### config.mk
export PLATFORM = asap7
export DESIGN_NAME = branch_resolve_bht
export DESIGN_NICKNAME = d
export VERILOG_FILES = /design/src/rtl/branch_resolve_bht.sv
export SDC_FILE = /design/constraint.sdc
export NUM_CORES = 1
export LEC_CHECK = 0
export ABC_AREA = 1
export BUFFER_PORTS_ARGS = -buffer_cell BUFx2_ASAP7_75t_R
export CAP_MARGIN = 5
export CORE_UTILIZATION = 44
export CORNER = TC
export CTS_CLUSTER_SIZE = 16
export DETAILED_ROUTE_END_ITERATION = 10
export PLACE_DENSITY_LB_ADDON = 0.08
export SYNTH_ARGS = -nofsm -noshare
export SYNTH_HDL_FRONTEND = slang
export SYNTH_SLANG_ARGS = --single-unit
### constraint.sdc
# times in ps, capacitances in fF
create_clock -name clk -period 870 [get_ports clk]
set_clock_uncertainty 10 [all_clocks]
set_input_delay 43.5 -clock clk [delete_from_list [all_inputs] [get_ports clk]]
set_output_delay 43.5 -clock clk [all_outputs]
set_load 2 [all_outputs]
### src/rtl/branch_resolve_bht.sv
// branch_resolve_bht: execute-stage branch/jump resolution with a fetch-stage
// branch history table of 2-bit saturating counters.
// Resolution (PCSrc, flush) and the fetch prediction are combinational; the
// table updates on the rising edge after a legal, non-stalled branch resolves.
// Optional feature macro: BRANCH_PERF_CNT_EN adds branch_count and
// mispredict_count performance counters.
module branch_resolve_bht #(
  parameter int         XLEN        = 32,
  parameter int         BHT_ENTRIES = 64,
  parameter logic [1:0] CNT_INIT    = 2'b01
) (
  input  logic            clk,
  input  logic            rst,
  input  logic [XLEN-1:0] pc_f,
  output logic            predict_taken_f,
`ifdef BRANCH_PERF_CNT_EN
  output logic [31:0]     branch_count,
  output logic [31:0]     mispredict_count,
`endif
  input  logic            valid_e,
  input  logic            stall_e,
  input  logic [6:0]      opcode_e,
  input  logic [2:0]      func3_e,
  input  logic [XLEN-1:0] pc_e,
  input  logic            predicted_taken_e,
  input  logic            ZeroFlag,
  input  logic            NegativeFlag,
  input  logic            UnsignedLess,
  output logic [1:0]      PCSrc,
  output logic            flush
);

  localparam int IDX_BITS = $clog2(BHT_ENTRIES);

  localparam logic [6:0] OP_BRANCH = 7'b1100011;
  localparam logic [6:0] OP_JAL    = 7'b1101111;
  localparam logic [6:0] OP_JALR   = 7'b1100111;

  localparam logic [1:0] SEL_SEQ     = 2'b00;
  localparam logic [1:0] SEL_BRANCH  = 2'b01;
  localparam logic [1:0] SEL_RECOVER = 2'b10;
  localparam logic [1:0] SEL_JUMP    = 2'b11;

  // Saturating 2-bit counter step: up on taken, down on not-taken, no wrap.
  function automatic logic [1:0] sat_next(input logic [1:0] cnt, input logic up);
    logic [1:0] res;
    if (up) begin
      res = (cnt == 2'b11) ? 2'b11 : cnt + 2'b01;
    end else begin
      res = (cnt == 2'b00) ? 2'b00 : cnt - 2'b01;
    end
    return res;
  endfunction

  logic [1:0]          bht_r [BHT_ENTRIES];
  logic [IDX_BITS-1:0] idx_f_s;
  logic [IDX_BITS-1:0] idx_e_s;
  logic                legal_br_s;
  logic                is_jump_s;
  logic                taken_act_s;
  logic                active_s;
  logic                upd_s;
  logic [1:0]          pcsrc_s;
  logic                flush_s;
  logic                unused_pc_bits_s;

  // Word-aligned PCs index the table; byte-offset and upper bits are ignored.
  assign idx_f_s = pc_f[IDX_BITS+1:2];
  assign idx_e_s = pc_e[IDX_BITS+1:2];
  assign unused_pc_bits_s = ^{pc_f[XLEN-1:IDX_BITS+2], pc_f[1:0],
                              pc_e[XLEN-1:IDX_BITS+2], pc_e[1:0]};

  // Only an unstalled valid instruction outside reset may redirect or train.
  assign active_s = valid_e & ~stall_e & ~rst;
  assign upd_s    = active_s & legal_br_s;

  // Decode instruction class and evaluate the actual branch outcome.
  always_comb begin
    legal_br_s  = 1'b0;
    is_jump_s   = 1'b0;
    taken_act_s = 1'b0;
    case (opcode_e)
      OP_BRANCH: begin
        legal_br_s = 1'b1;
        case (func3_e)
          3'b000:  taken_act_s = ZeroFlag;
          3'b001:  taken_act_s = ~ZeroFlag;
          3'b100:  taken_act_s = NegativeFlag;
          3'b101:  taken_act_s = ~NegativeFlag;
          3'b110:  taken_act_s = UnsignedLess;
          3'b111:  taken_act_s = ~UnsignedLess;
          default: begin
            legal_br_s  = 1'b0;
            taken_act_s = 1'b0;
          end
        endcase
      end
      OP_JAL, OP_JALR: begin
        is_jump_s = 1'b1;
      end
      default: begin
        is_jump_s = 1'b0;
      end
    endcase
  end

  // Pick the next-PC source and flush; correct predictions need no redirect.
  always_comb begin
    pcsrc_s = SEL_SEQ;
    flush_s = 1'b0;
    if (!active_s) begin
      pcsrc_s = SEL_SEQ;
      flush_s = 1'b0;
    end else if (is_jump_s) begin
      pcsrc_s = SEL_JUMP;
      flush_s = 1'b1;
    end else if (legal_br_s) begin
      if (taken_act_s && !predicted_taken_e) begin
        pcsrc_s = SEL_BRANCH;
        flush_s = 1'b1;
      end else if (!taken_act_s && predicted_taken_e) begin
        pcsrc_s = SEL_RECOVER;
        flush_s = 1'b1;
      end else begin
        pcsrc_s = SEL_SEQ;
        flush_s = 1'b0;
      end
    end else begin
      pcsrc_s = SEL_SEQ;
      flush_s = 1'b0;
    end
  end

  assign PCSrc           = pcsrc_s;
  assign flush           = flush_s;
  assign predict_taken_f = ~rst & bht_r[idx_f_s][1];

  // Counter table: reset to CNT_INIT, one saturating update per resolved branch.
  always_ff @(posedge clk or posedge rst) begin
    if (rst) begin
      for (int i = 0; i < BHT_ENTRIES; i++) begin
        bht_r[i] <= CNT_INIT;
      end
    end else if (upd_s) begin
      bht_r[idx_e_s] <= sat_next(bht_r[idx_e_s], taken_act_s);
    end
  end

`ifdef BRANCH_PERF_CNT_EN
  logic [31:0] branch_count_r;
  logic [31:0] mispredict_count_r;

  // Count trained branches and those that had to redirect fetch; wrap freely.
  always_ff @(posedge clk or posedge rst) begin
    if (rst) begin
      branch_count_r     <= 32'd0;
      mispredict_count_r <= 32'd0;
    end else if (upd_s) begin
      branch_count_r <= branch_count_r + 32'd1;
      if (flush_s) begin
        mispredict_count_r <= mispredict_count_r + 32'd1;
      end
    end
  end

  assign branch_count     = branch_count_r;
  assign mispredict_count = mispredict_count_r;
`endif

endmodule

# After elaboration in Yosys (flattened, before gate mapping)
# Cells that the tools add are included.
word_totals:
  elab_cells: 126
  output_inout_bits: 4
  regBits: 128
  in_bits: 82
classes:
  addsub: 2
  eq_ne: 9
  reduce_logical: 9
  n_mux: 28
  n_bitwise: 11
  magnitude_cmp: 3
ops:
  columns: ["op", "count"]
  rows:
  - ["$bwmux W128", 1]
  - ["$mux W2", 14]
  - ["$bmux W2 S6", 2]
  - ["$eq A7 B7 Y1 const B", 3]
  - ["$ge A7 B7 Y1 const B", 2]
  - ["$not A6 Y7", 2]
  - ["$demux W2 S6", 1]
  - ["$eq A3 B3 Y1 const B", 4]
  - ["$mux W1", 9]
  - ["$lt A7 B1 Y1 const B", 1]
  - ["$pmux W1 S6", 1]
  - ["$reduce_or A6 Y1", 1]
  - ["$not A1 Y1", 5]
  - ["$and A1 B1 Y1", 4]
  - ["$eq A3 B1 Y1 const B", 1]
  - ["$logic_and A1 B1 Y1", 3]
  - ["$logic_not A3 Y1", 1]
  - ["$add A2 B1 Y2 const B", 1]
  - ["$eq A2 B2 Y1 const B", 1]
  - ["$logic_not A1 Y1", 2]
  - ["$logic_not A2 Y1", 1]
  - ["$reduce_or A2 Y1", 1]
  - ["$sub A2 B1 Y2 const B", 1]

# Longest topological paths before layout
# Gate-level depths: netlist of the first run.
logic_depth:
  word_depth: 10
  depth_mapped: 13

# Worst setup path after synthesis of the first run
# No wires, ideal clock.
synth_timing:
  path_kind: "input -> register"
  startpoint: "input port rst"
  endpoint: "register bht_r[120] in the netlist's numbering"
  slack_ps: 41.7
  path_stages: 8
  n_path_buf: 1
  arrival_ps: 794.0
  cell_sequence: "INVx1 AND3x1 NAND2x1 NOR2x1 AND3x1 BUFx2 AOI21x1 AOI21x1"
synth_via:
  elab_chain_len: 3
synth_lines:
  columns: ["item", "line_no", "text"]
  rows:
  - ["from (decl)", "13", "input logic rst,"]
  - ["$not A1 Y1", "74", "assign active_s = valid_e & ~stall_e & ~rst;"]
  - ["$and A1 B1 Y1", "74", null]
  - ["$and A1 B1 Y1", "75", "assign upd_s = active_s & legal_br_s;"]
  - ["to (signal, indexed assignment)", "145", "bht_r[idx_e_s] <= sat_next(bht_r[idx_e_s], taken_act_s);"]
  - ["to (decl)", "55", "logic [1:0] bht_r [BHT_ENTRIES];"]
# No other way between the ends.
# A chain may end at the register's enable or synchronous reset.

# Final worst setup path of the first run
layout_timing:
  startpoint: "input port pc_e[2]"
  endpoint: "register bht_r[113] in the netlist's numbering"
layout_via:
  elab_chain_len: 9
  elab_cells_between_ends: 18
  cone_classes: "2 x add/sub; 2 x order compare; 1 x eq/ne; 10 x mux; 1 x bitwise; 2 x reduce/logical"
layout_lines:
  columns: ["item", "line_no", "text"]
  rows:
  - ["from (decl)", "24", "input logic [XLEN-1:0] pc_e,"]
  - ["$not A6 Y7 (not written as such) (*)", "145", null]
  - ["$bmux W2 S6", "145", null]
  - ["$mux W2 (not written as such) (2 in a row)", "145", null]
  - ["$sub A2 B1 Y2 (tied with other cells)", "50", "res = (cnt == 2'b00) ? 2'b00 : cnt - 2'b01;"]
  - ["$mux W2, on equally long branches", "50, 48", null]
  - ["$mux W2", "47", "if (up) begin"]
  - ["$mux W2", "144", "end else if (upd_s) begin"]
  - ["$bwmux W128 (*)", "145", null]
# Every way passes the cells marked *; elsewhere a longest branch is shown, timed or not. The select of a mux whose other input is x is not followed.

==> results of run 1 <==
## worst min path at each step
stage	cells past startpoint	start	slack [ps]	end
after floorplan	3	bht_r[120]	56	bht_r[120]
after global placement	3	bht_r[88]	58	bht_r[88]
after detailed placement	3	bht_r[88]	59	bht_r[88]
after CTS	3	rst	2	bht_r[111]
after global routing	3	rst	3	bht_r[103]
final	3	rst	-6	bht_r[111]
## cells by family (layout without fill, tap and decap cells)
| family | count (synthesis) | in the layout | synth area share |
|---|---|---|---|
| compound gates | 378 | 378 | 0.3089 |
| simple gates | 341 | 341 | 0.2229 |
| buf+inv | 212 | 219 | 0.1130 |
| flops | 128 | 128 | 0.3537 |
| other cells | 1 | 128 | 0.0003189 |
| xor+xnor | 1 | 1 | 0.001169 |
## power groups by stage
stage / Sequential (W) / Combinational [W] / Clock (W)
2_1_floorplan: 0.0000963 / 0.0000424 / 0
5_1_grt: 0.0000939 / 0.0000488 / 0.000193
6_report: 0.0000940 / 0.0000463 / 0.000185
3_5_place_dp: 0.0000963 / 0.0000461 / 0
3_3_place_gp: 0.0000963 / 0.0000459 / 0
4_1_cts: 0.0000940 / 0.0000463 / 0.000187
## per-layer routing
metal | global-route usage | up-vias | routed length (µm)
M3 | 0.2127 | 372 | 1599
M6 | 0 | 0 | 0
M1 | - | 3530 | -
M4 | 0.02032 | 28 | 217
M7 | 0 | - | 0
M2 | 0.2475 | 5499 | 1316
M5 | 0.01394 | 0 | 25
## cell type report
class / instances / area, µm² / share of cell area
inverter: 147 / 6.576 / 0.04493
clock inverter: 3 / 0.2333 / 0.001594
timing repair buffer: 43 / 3.630 / 0.02481
tie: 128 / 5.599 / 0.03825
clock buffer: 26 / 4.899 / 0.03347
sequential: 128 / 48.52 / 0.3315
tap: 130 / 3.791 / 0.02590
multi-input combinational: 720 / 73.10 / 0.4995
## metrics by stage
stage | hold WS (ps) | instance area [µm²] | util | power (W)
finish | -5.928 | 146.4 | 0.4737 | 0.0003253
global route | 2.743 | 146.4 | 0.4737 | 0.0003354
CTS | 2.238 | 146.4 | 0.4737 | 0.0003275
detailed placement | 58.51 | 141.1 | 0.4569 | 0.0001424
global placement | 57.93 | 140.9 | 0.4559 | 0.0001421
floorplan | 56.44 | 142.7 | - | 0.0001387
## cell usage after synthesis (all sizes together)
library cell,n
OAI21,90
NOR2,164
NAND3,10
AND3,40
BUF,65
INV,147
XOR2,1
DFFASRHQN,128
AND4,1
AOI21,224
AND2,72
TIEHI,1
NAND2,52
OAI22,2
OR2,2
OA21,2
AO21,60
## worst max-delay path, cell delays in order
cell and delay (ps):
BUFx3 49, INVx4 99, NAND2x1 47, NAND3x1 17
NAND2x1 19, OAI21x1 12, NAND2x1 19, NOR2x1 19
NAND3x1 25, AOI21x1 48, BUFx6f 42, BUFx6f 36
AOI21x1 21
==> results.cfg, run 1 <==
[outcome]
status = finished with violations
violations = hold timing

[die]
dieHeight_um = 19.66
num_rows = 65
die_area_um2 = 386.4
num_io_pins = 86
die_w_um = 19.66
initial_core_util = 0.4440
coreArea_um2 = 309.0

[clocking]
cts_root_buf = BUFx4
cts_tree = built
cts_hold_buffers = 1
clock_latency_ps = 87
cts-resized-gates = 0
cts_sinks = 128
cts_setup_buffers = 0
clkTransAtPathRegs_ps = 15
numCtsBuffers = 17
htree_levels = 4
cts_buffer_depth = 2

[layout]
drive_above_1_share = 0.1289
reg_top3 = bht_r x128
diodes = 0
final_cell_mix = 224 x AOI21x1, 164 x NOR2x1, 142 x INVx1
largest-register = bht_r
area_delta_synth_final_pct = 6.696
fillerInstances = 1766
final_common_cell = AOI21x1
final_nets = 1267
fin_cells = 1325
largest_register_ffs = 128

[worst_setup_path]
setup.worst_path.class = in2reg
critical_path.endpoint_type = flip-flop
crit_end = bht_r[113]
reg2reg_slack_ps = 467
start_kind = primary input
r2r-end = bht_r[113]
timing.rr.start = bht_r[41]
arrival_ps = 554
crit_path_max_fanout = 62
r2r_cells = 11
startpoint = pc_e[2]
required_ps = 916

[power]
sw_frac_of_total = 0.3251
p_comb_frac = 0.142
seqPwrFrac = 0.289
power.switching_w = 0.0001058
p_leak_nw = 106.7
p_per_area_nw_per_um2 = 2222
peakVddDrop_uv = 1106
clkPwrFrac = 0.569
p_int_w = 0.0002194

[route]
drc_errors = 0
postRouteAntennaNets = 0
vias_per_cell = 7.116
totalWireLength_um = 3158
routedWlPerCell_um = 2.383
drt_first_pass_iters = 3
vias = 9429
drt_iter0_markers = 197

[sta]
min_period_over_period = 0.5839
rsz0062_at_grt = no
slew_headroom = 0.2696
period_needed_ps = 508.0
worst_slack_ps = 362.0
tightest_slew_ps = 233.7
finalHoldViolations = 3
hold_slack_ps = -5.928
final_max_slew_viol_count = 0
final.setup.tns_ps = 0
finalSetupViolCount = 0
max_freq_mhz = 1969

[global_route]
gr-total-overflow = 0
grt_pass1_wl_um = 4814
grt_max_degree = 68
grt_use_total = 0.1020
grt_pass1_vias = 8505

[logic_synthesis]
ys_ff_latch = 128
synth.distinct_cells = 25
yosysTopAreaCellShare = 0.3537
synth.area.top_cells = DFFASRHQNx1 35%, AOI21x1 19%, NOR2x1 10%
yosys_warnings = 1
synthCells = 1061
synth_top_area_cell = DFFASRHQNx1
ys_seq_area_frac = 0.3537
syn_area_um2 = 137.2
syn_avg_cell_area_um2 = 0.1293

[placed_design]
place_congestion = 0.5672
pre_cts_ws_ps = 292.2
dp_cells = 1295
io_buffers = 33
hpwl_um = 1967

[flow_run]
cap_violations = 0

[worst_hold_path]
hold_path_class = in2async
Power figures use the tool's default switching activity.
==> run 2: changes to the inputs <==
==> constraint.sdc (replaced) <==
# times in ps, capacitances in fF
create_clock -name clk -period 470 [get_ports clk]
set_clock_uncertainty 10 [all_clocks]
set_input_delay 23.5 -clock clk [delete_from_list [all_inputs] [get_ports clk]]
set_output_delay 23.5 -clock clk [all_outputs]
set_load 2 [all_outputs]
==> results.cfg, run 2 (synthesis gave the netlist of run 1 again) <==
[sta]
tightest_slew_ps = 300.3
finalHoldViolations = 0
final.setup.tns_ps = 0
min_period_over_period = 0.7583
final_max_slew_viol_count = 0
hold_slack_ps = 10.97
max_freq_mhz = 2806
slew_headroom = 0.06159
finalSetupViolCount = 0
period_needed_ps = 356.4
rsz0062_at_grt = no

[global_route]
grt_pass1_wl_um = 4866
grt_pass1_vias = 8468
grt_use_total = 0.1039
grt_max_degree = 129
gr-total-overflow = 0

[worst_setup_path]
required_ps = 437
cp_top_family = compound AO/OA/AOI/OAI gates
reg2reg_slack_ps = 124
timing.rr.start = bht_r[49]
setup.worst_path.class = reg2out
r2r-end = bht_r[55]
arrival_ps = 323
start_kind = flip-flop
r2r_cells = 10
startpoint = bht_r[125]
critical_path.endpoint_type = primary output
worst-path-buf-inv = 2
slowest_stage = DFFASRHQNx1
max_stage_delay_ps = 61
crit_path_max_fanout = 2
cp_cell_sequence = INVx1 > AO21x1 > AO21x1 > AND3x1 > OAI21x1 > AOI21x1 > OAI21x1 > AOI21x1 > BUFx2

[placed_design]
io_buffers = 33
place_congestion = 0.5728
hpwl_um = 2111

[route]
vias = 9508
routedWlPerCell_um = 2.341
drt_first_pass_iters = 4
drc_errors = 0
totalWireLength_um = 3163
postRouteAntennaNets = 0
vias_per_cell = 7.038
drt_iter0_markers = 188

[layout]
largest-register = bht_r
area_delta_synth_final_pct = 8.333
drive_above_1_share = 0.1474
largest_register_ffs = 128
reg_top3 = bht_r x128
utilization = 0.4810
final_nets = 1290
final_cell_mix = 224 x AOI21x1, 164 x NOR2x1, 142 x INVx1
fillerInstances = 1757
final_common_cell = AOI21x1
diodes = 0

[power]
peakVddDrop_uv = 1876
p_per_area_nw_per_um2 = 4099
p_leak_nw = 109.7
power_w = 0.0006091

[die]
die_area_um2 = 386.4
die_w_um = 19.66
initial_core_util = 0.4440
num_rows = 65
coreArea_um2 = 309.0
num_io_pins = 86
dieHeight_um = 19.66

[clocking]
cts_tree = built
cts_buffer_depth = 2
cts_root_buf = BUFx4
cts_setup_buffers = 0
cts-resized-gates = 0
numCtsBuffers = 17
clock_latency_ps = 87
htree_levels = 4
cts_hold_buffers = 2
clkTransAtPathRegs_ps = 15
cts_sinks = 128

[flow_run]
cap_violations = 0

[outcome]
status = finished clean

[worst_hold_path]
hold_path_class = in2async
-- run 2: cell type report --
cell class | instances | area, µm² | area share
Clock buffer | 22 | 4.330 | 0.02914
Tie cell | 128 | 5.599 | 0.03768
Sequential cell | 128 | 48.52 | 0.3265
Tap cell | 130 | 3.791 | 0.02551
Timing Repair Buffer | 66 | 5.788 | 0.03895
Inverter | 147 | 6.576 | 0.04425
Clock inverter | 10 | 0.8894 | 0.005985
Multi-Input combinational cell | 720 | 73.10 | 0.4920
-- run 2: worst min-delay path, cell delays in order --
cell    delay, ps
BUFx2          15
BUFx2          18
BUFx2          19
BUFx2          21
INVx4           7
BUFx10         40
-- run 2: through the flow --
stage | setup WS (ps) | cells | instance area, µm²
2_1_floorplan | 25.86 | 1188 | 142.8
3_3_place_gp | 49.40 | 1316 | 143.2
3_5_place_dp | 50.15 | 1316 | 143.2
4_1_cts | 108.0 | 1350 | 148.5
5_1_grt | 94.92 | 1351 | 148.6
6_report | 113.6 | 1351 | 148.6
-- run 2: routing by layer --
metal,wire length (µm),GRT usage
M2,1296,0.2504
M3,1615,0.2141
M4,215,0.02164
M5,36,0.01901
M6,0,0
M7,0,0
-- run 2: worst max path at each step --
stage / to / slack (ps) / cells after the start
floorplan: bht_r[120] / 26 / 8
global route: predict_taken_f / 95 / 9
CTS: predict_taken_f / 108 / 9
global placement: bht_r[23] / 49 / 13
finish: predict_taken_f / 114 / 9
detailed placement: bht_r[103] / 50 / 13
-- run 2: power by group --
part	leakage (nW)	internal [W]	total [W]	switching [W]
clock network	7.48	0.000200	0.000346	0.000147
registers	17.9	0.000174	0.000174	0.000000237
logic	84.4	0.0000225	0.0000888	0.0000662
total	110	0.000396	0.000609	0.000213
==> run 3: changes to the inputs <==
--- a/config.mk
+++ b/config.mk
@@ -5,7 +5,7 @@
 export SDC_FILE = /design/constraint.sdc
 export NUM_CORES = 1
 export LEC_CHECK = 0
-export ABC_AREA = 1
+export ABC_AREA = 0
 export BUFFER_PORTS_ARGS = -buffer_cell BUFx2_ASAP7_75t_R
 export CAP_MARGIN = 5
 export CORE_UTILIZATION = 44
==> constraint.sdc (replaced) <==
# times in ps, capacitances in fF
create_clock -name clk -period 345 [get_ports clk]
set_clock_uncertainty 10 [all_clocks]
set_input_delay 17.25 -clock clk [delete_from_list [all_inputs] [get_ports clk]]
set_output_delay 17.25 -clock clk [all_outputs]
set_load 2 [all_outputs]
==> results.cfg, run 3 <==
[outcome]
status = finished with violations
violations = setup timing

[worst_setup_path]
r2r_cells = 11
crit_path_max_fanout = 7
required_ps = 412
slowest_stage = DFFASRHQNx1
setup.worst_path.class = reg2reg
critical_path.endpoint_type = flip-flop
reg2reg_slack_ps = -49
timing.rr.start = bht_r[121]
cp_cell_sequence = BUFx3 > NOR2x2 > AO21x1 > AO32x1 > AO221x1 > AO22x1 > OR4x1 > BUFx3 > MAJx3 > BUFx6f > OA21x2
arrival_ps = 462
cpMostUsedCell = BUFx3
max_stage_delay_ps = 61
start_kind = flip-flop
r2r-end = bht_r[11]

[layout]
final_cell_mix = 136 x NAND2x1, 128 x DFFASRHQNx1, 128 x TIEHIx1
largest-register = bht_r
final_nets = 1248
finish.instance_area_um2 = 147.5
diodes = 0
area_delta_synth_final_pct = 18.73
largest_register_ffs = 128
final_common_cell = NAND2x1
reg_top3 = bht_r x128
drive_above_1_share = 0.3223

[die]
die_w_um = 18.80
initial_core_util = 0.4506
dieHeight_um = 18.80
num_io_pins = 86
coreArea_um2 = 275.7
num_rows = 61
die_area_um2 = 353.5

[sta]
max_freq_mhz = 2535
tightest_slew_ps = 218.8
finalSetupViolCount = 129
rsz0062_at_grt = yes
worst_slack_ps = -49.46
period_needed_ps = 394.5
hold_slack_ps = 17.24
min_period_over_period = 1.143
slew_headroom = 0.3163
finalHoldViolations = 0
final_max_slew_viol_count = 0

[global_route]
grt_use_total = 0.1229
gr-total-overflow = 0
grt_pass1_wl_um = 5116
grt_max_degree = 75
grt_pass1_vias = 8308

[clocking]
clock_latency_ps = 87
numCtsBuffers = 17
cts_sinks = 128
clkTransAtPathRegs_ps = 15
cts_root_buf = BUFx4
cts_buffer_depth = 2
htree_levels = 4
cts_tree = built

[placed_design]
place_congestion = 0.6265
pre_cts_ws_ps = -61.54
dpl_cell_area_um2 = 137.4
hpwl_um = 2358
io_buffers = 33

[power]
p_leak_nw = 131.5
peakVddDrop_uv = 3352
p_per_area_nw_per_um2 = 6635

[logic_synthesis]
ys_ff_latch = 128
synth.area.top_cells = DFFASRHQNx1 39%, NAND2x1 9.6%, AO21x1 7.7%
syn_area_um2 = 124.2
synth_commonest_cells = 136 x NAND2x1, 128 x DFFASRHQNx1, 110 x AO21x1
synth_top_area_cell = DFFASRHQNx1
async_flop_share = 1.000
syn_avg_cell_area_um2 = 0.1315
yosysTopAreaCellShare = 0.3906
synthCells = 945
synth.most_common_cell = NAND2x1
synthFlopType = DFFASRHQNx1
yosys_warnings = 1
synth.distinct_cells = 42
ys_seq_area_frac = 0.3906

[route]
drc_errors = 0
drt_first_pass_iters = 4
totalWireLength_um = 3473
drt_iter0_markers = 376
vias_per_cell = 7.483
vias = 9736
postRouteAntennaNets = 0
routedWlPerCell_um = 2.669

[flow_run]
cap_violations = 0

[worst_hold_path]
hold_path_class = in2async
run 3: logic make-up after synthesis:
group | share of synthesized area
compound gates | 0.2582
xor+xnor | 0.002582
fa+ha+maj | 0.002230
buf+inv | 0.09589
flops | 0.3906
other cells | 0.0003521
simple gates | 0.2501
run 3: worst max path at each step:
stage	start	end	slack [ps]	depth (start not counted)
finish	bht_r[121]	bht_r[11]	-49	11
global route	bht_r[121]	predict_taken_f	-57	9
CTS	bht_r[121]	predict_taken_f	-47	9
detailed placement	pc_e[3]	bht_r[125]	-62	10
global placement	pc_e[3]	bht_r[125]	-62	10
floorplan	bht_r[121]	bht_r[1]	-4	9
run 3: timing repair:
action,in CTS,in global routing
hold endpoints to repair,73,0
pin swaps,54,18
setup endpoints to repair,129,129
resized for setup,54,9
setup buffers,10,4
hold buffers,5,0
cloned,16,0
run 3: cell type report:
| class | instances | area [µm²] |
|---|---|---|
| fill | 1519 | 128.2 |
| multi-input combinational | 642 | 63.90 |
| timing repair buffer | 142 | 15.73 |
| clock inverter | 11 | 0.9477 |
| tie | 128 | 5.599 |
| tap | 122 | 3.558 |
| inverter | 107 | 5.103 |
| clock buffer | 21 | 4.126 |
| sequential | 128 | 48.52 |
run 3: through the flow:
stage                     instances  TNS, ps  total power (W)    util
after floorplan                1072   -251.3        0.0004494       -
after global placement         1239    -7448        0.0004793  0.4983
after detailed placement       1239    -7335        0.0004790  0.4983
after CTS                      1301    -4380        0.0009762  0.5339
after global routing           1301    -6217         0.001004  0.5350
final                          1301    -5382        0.0009786  0.5350
run 3: layer usage:
metal / share of wire / global-route usage / up-vias / routed length [µm]
M6: 0.00086 / 0 / 0 / 3
M2: 0.40 / 0.3137 / 5524 / 1375
M4: 0.11 / 0.03017 / 40 / 388
M7: 0 / 0 / - / 0
M1: - / - / 3507 / -
M5: 0.0092 / 0.01778 / 2 / 32
M3: 0.48 / 0.2413 / 663 / 1672
run 3: where the power goes:
| part | leakage, nW | total [W] | internal (W) | switching, W |
|---|---|---|---|---|
| logic | 102 | 0.000205 | 0.0000916 | 0.000114 |
| clock network | 7.22 | 0.000460 | 0.000260 | 0.000199 |
| registers | 22.7 | 0.000314 | 0.000313 | 0.000000356 |
run 3: critical path: cells and delay by family, from the launching register on:
kind	cells	cell delay (ps)
AOI/OAI and AO/OA	5	144
buffers and inverters	3	75
DFF	1	61
and+or+nand+nor	2	47
adders and majority gates	1	45
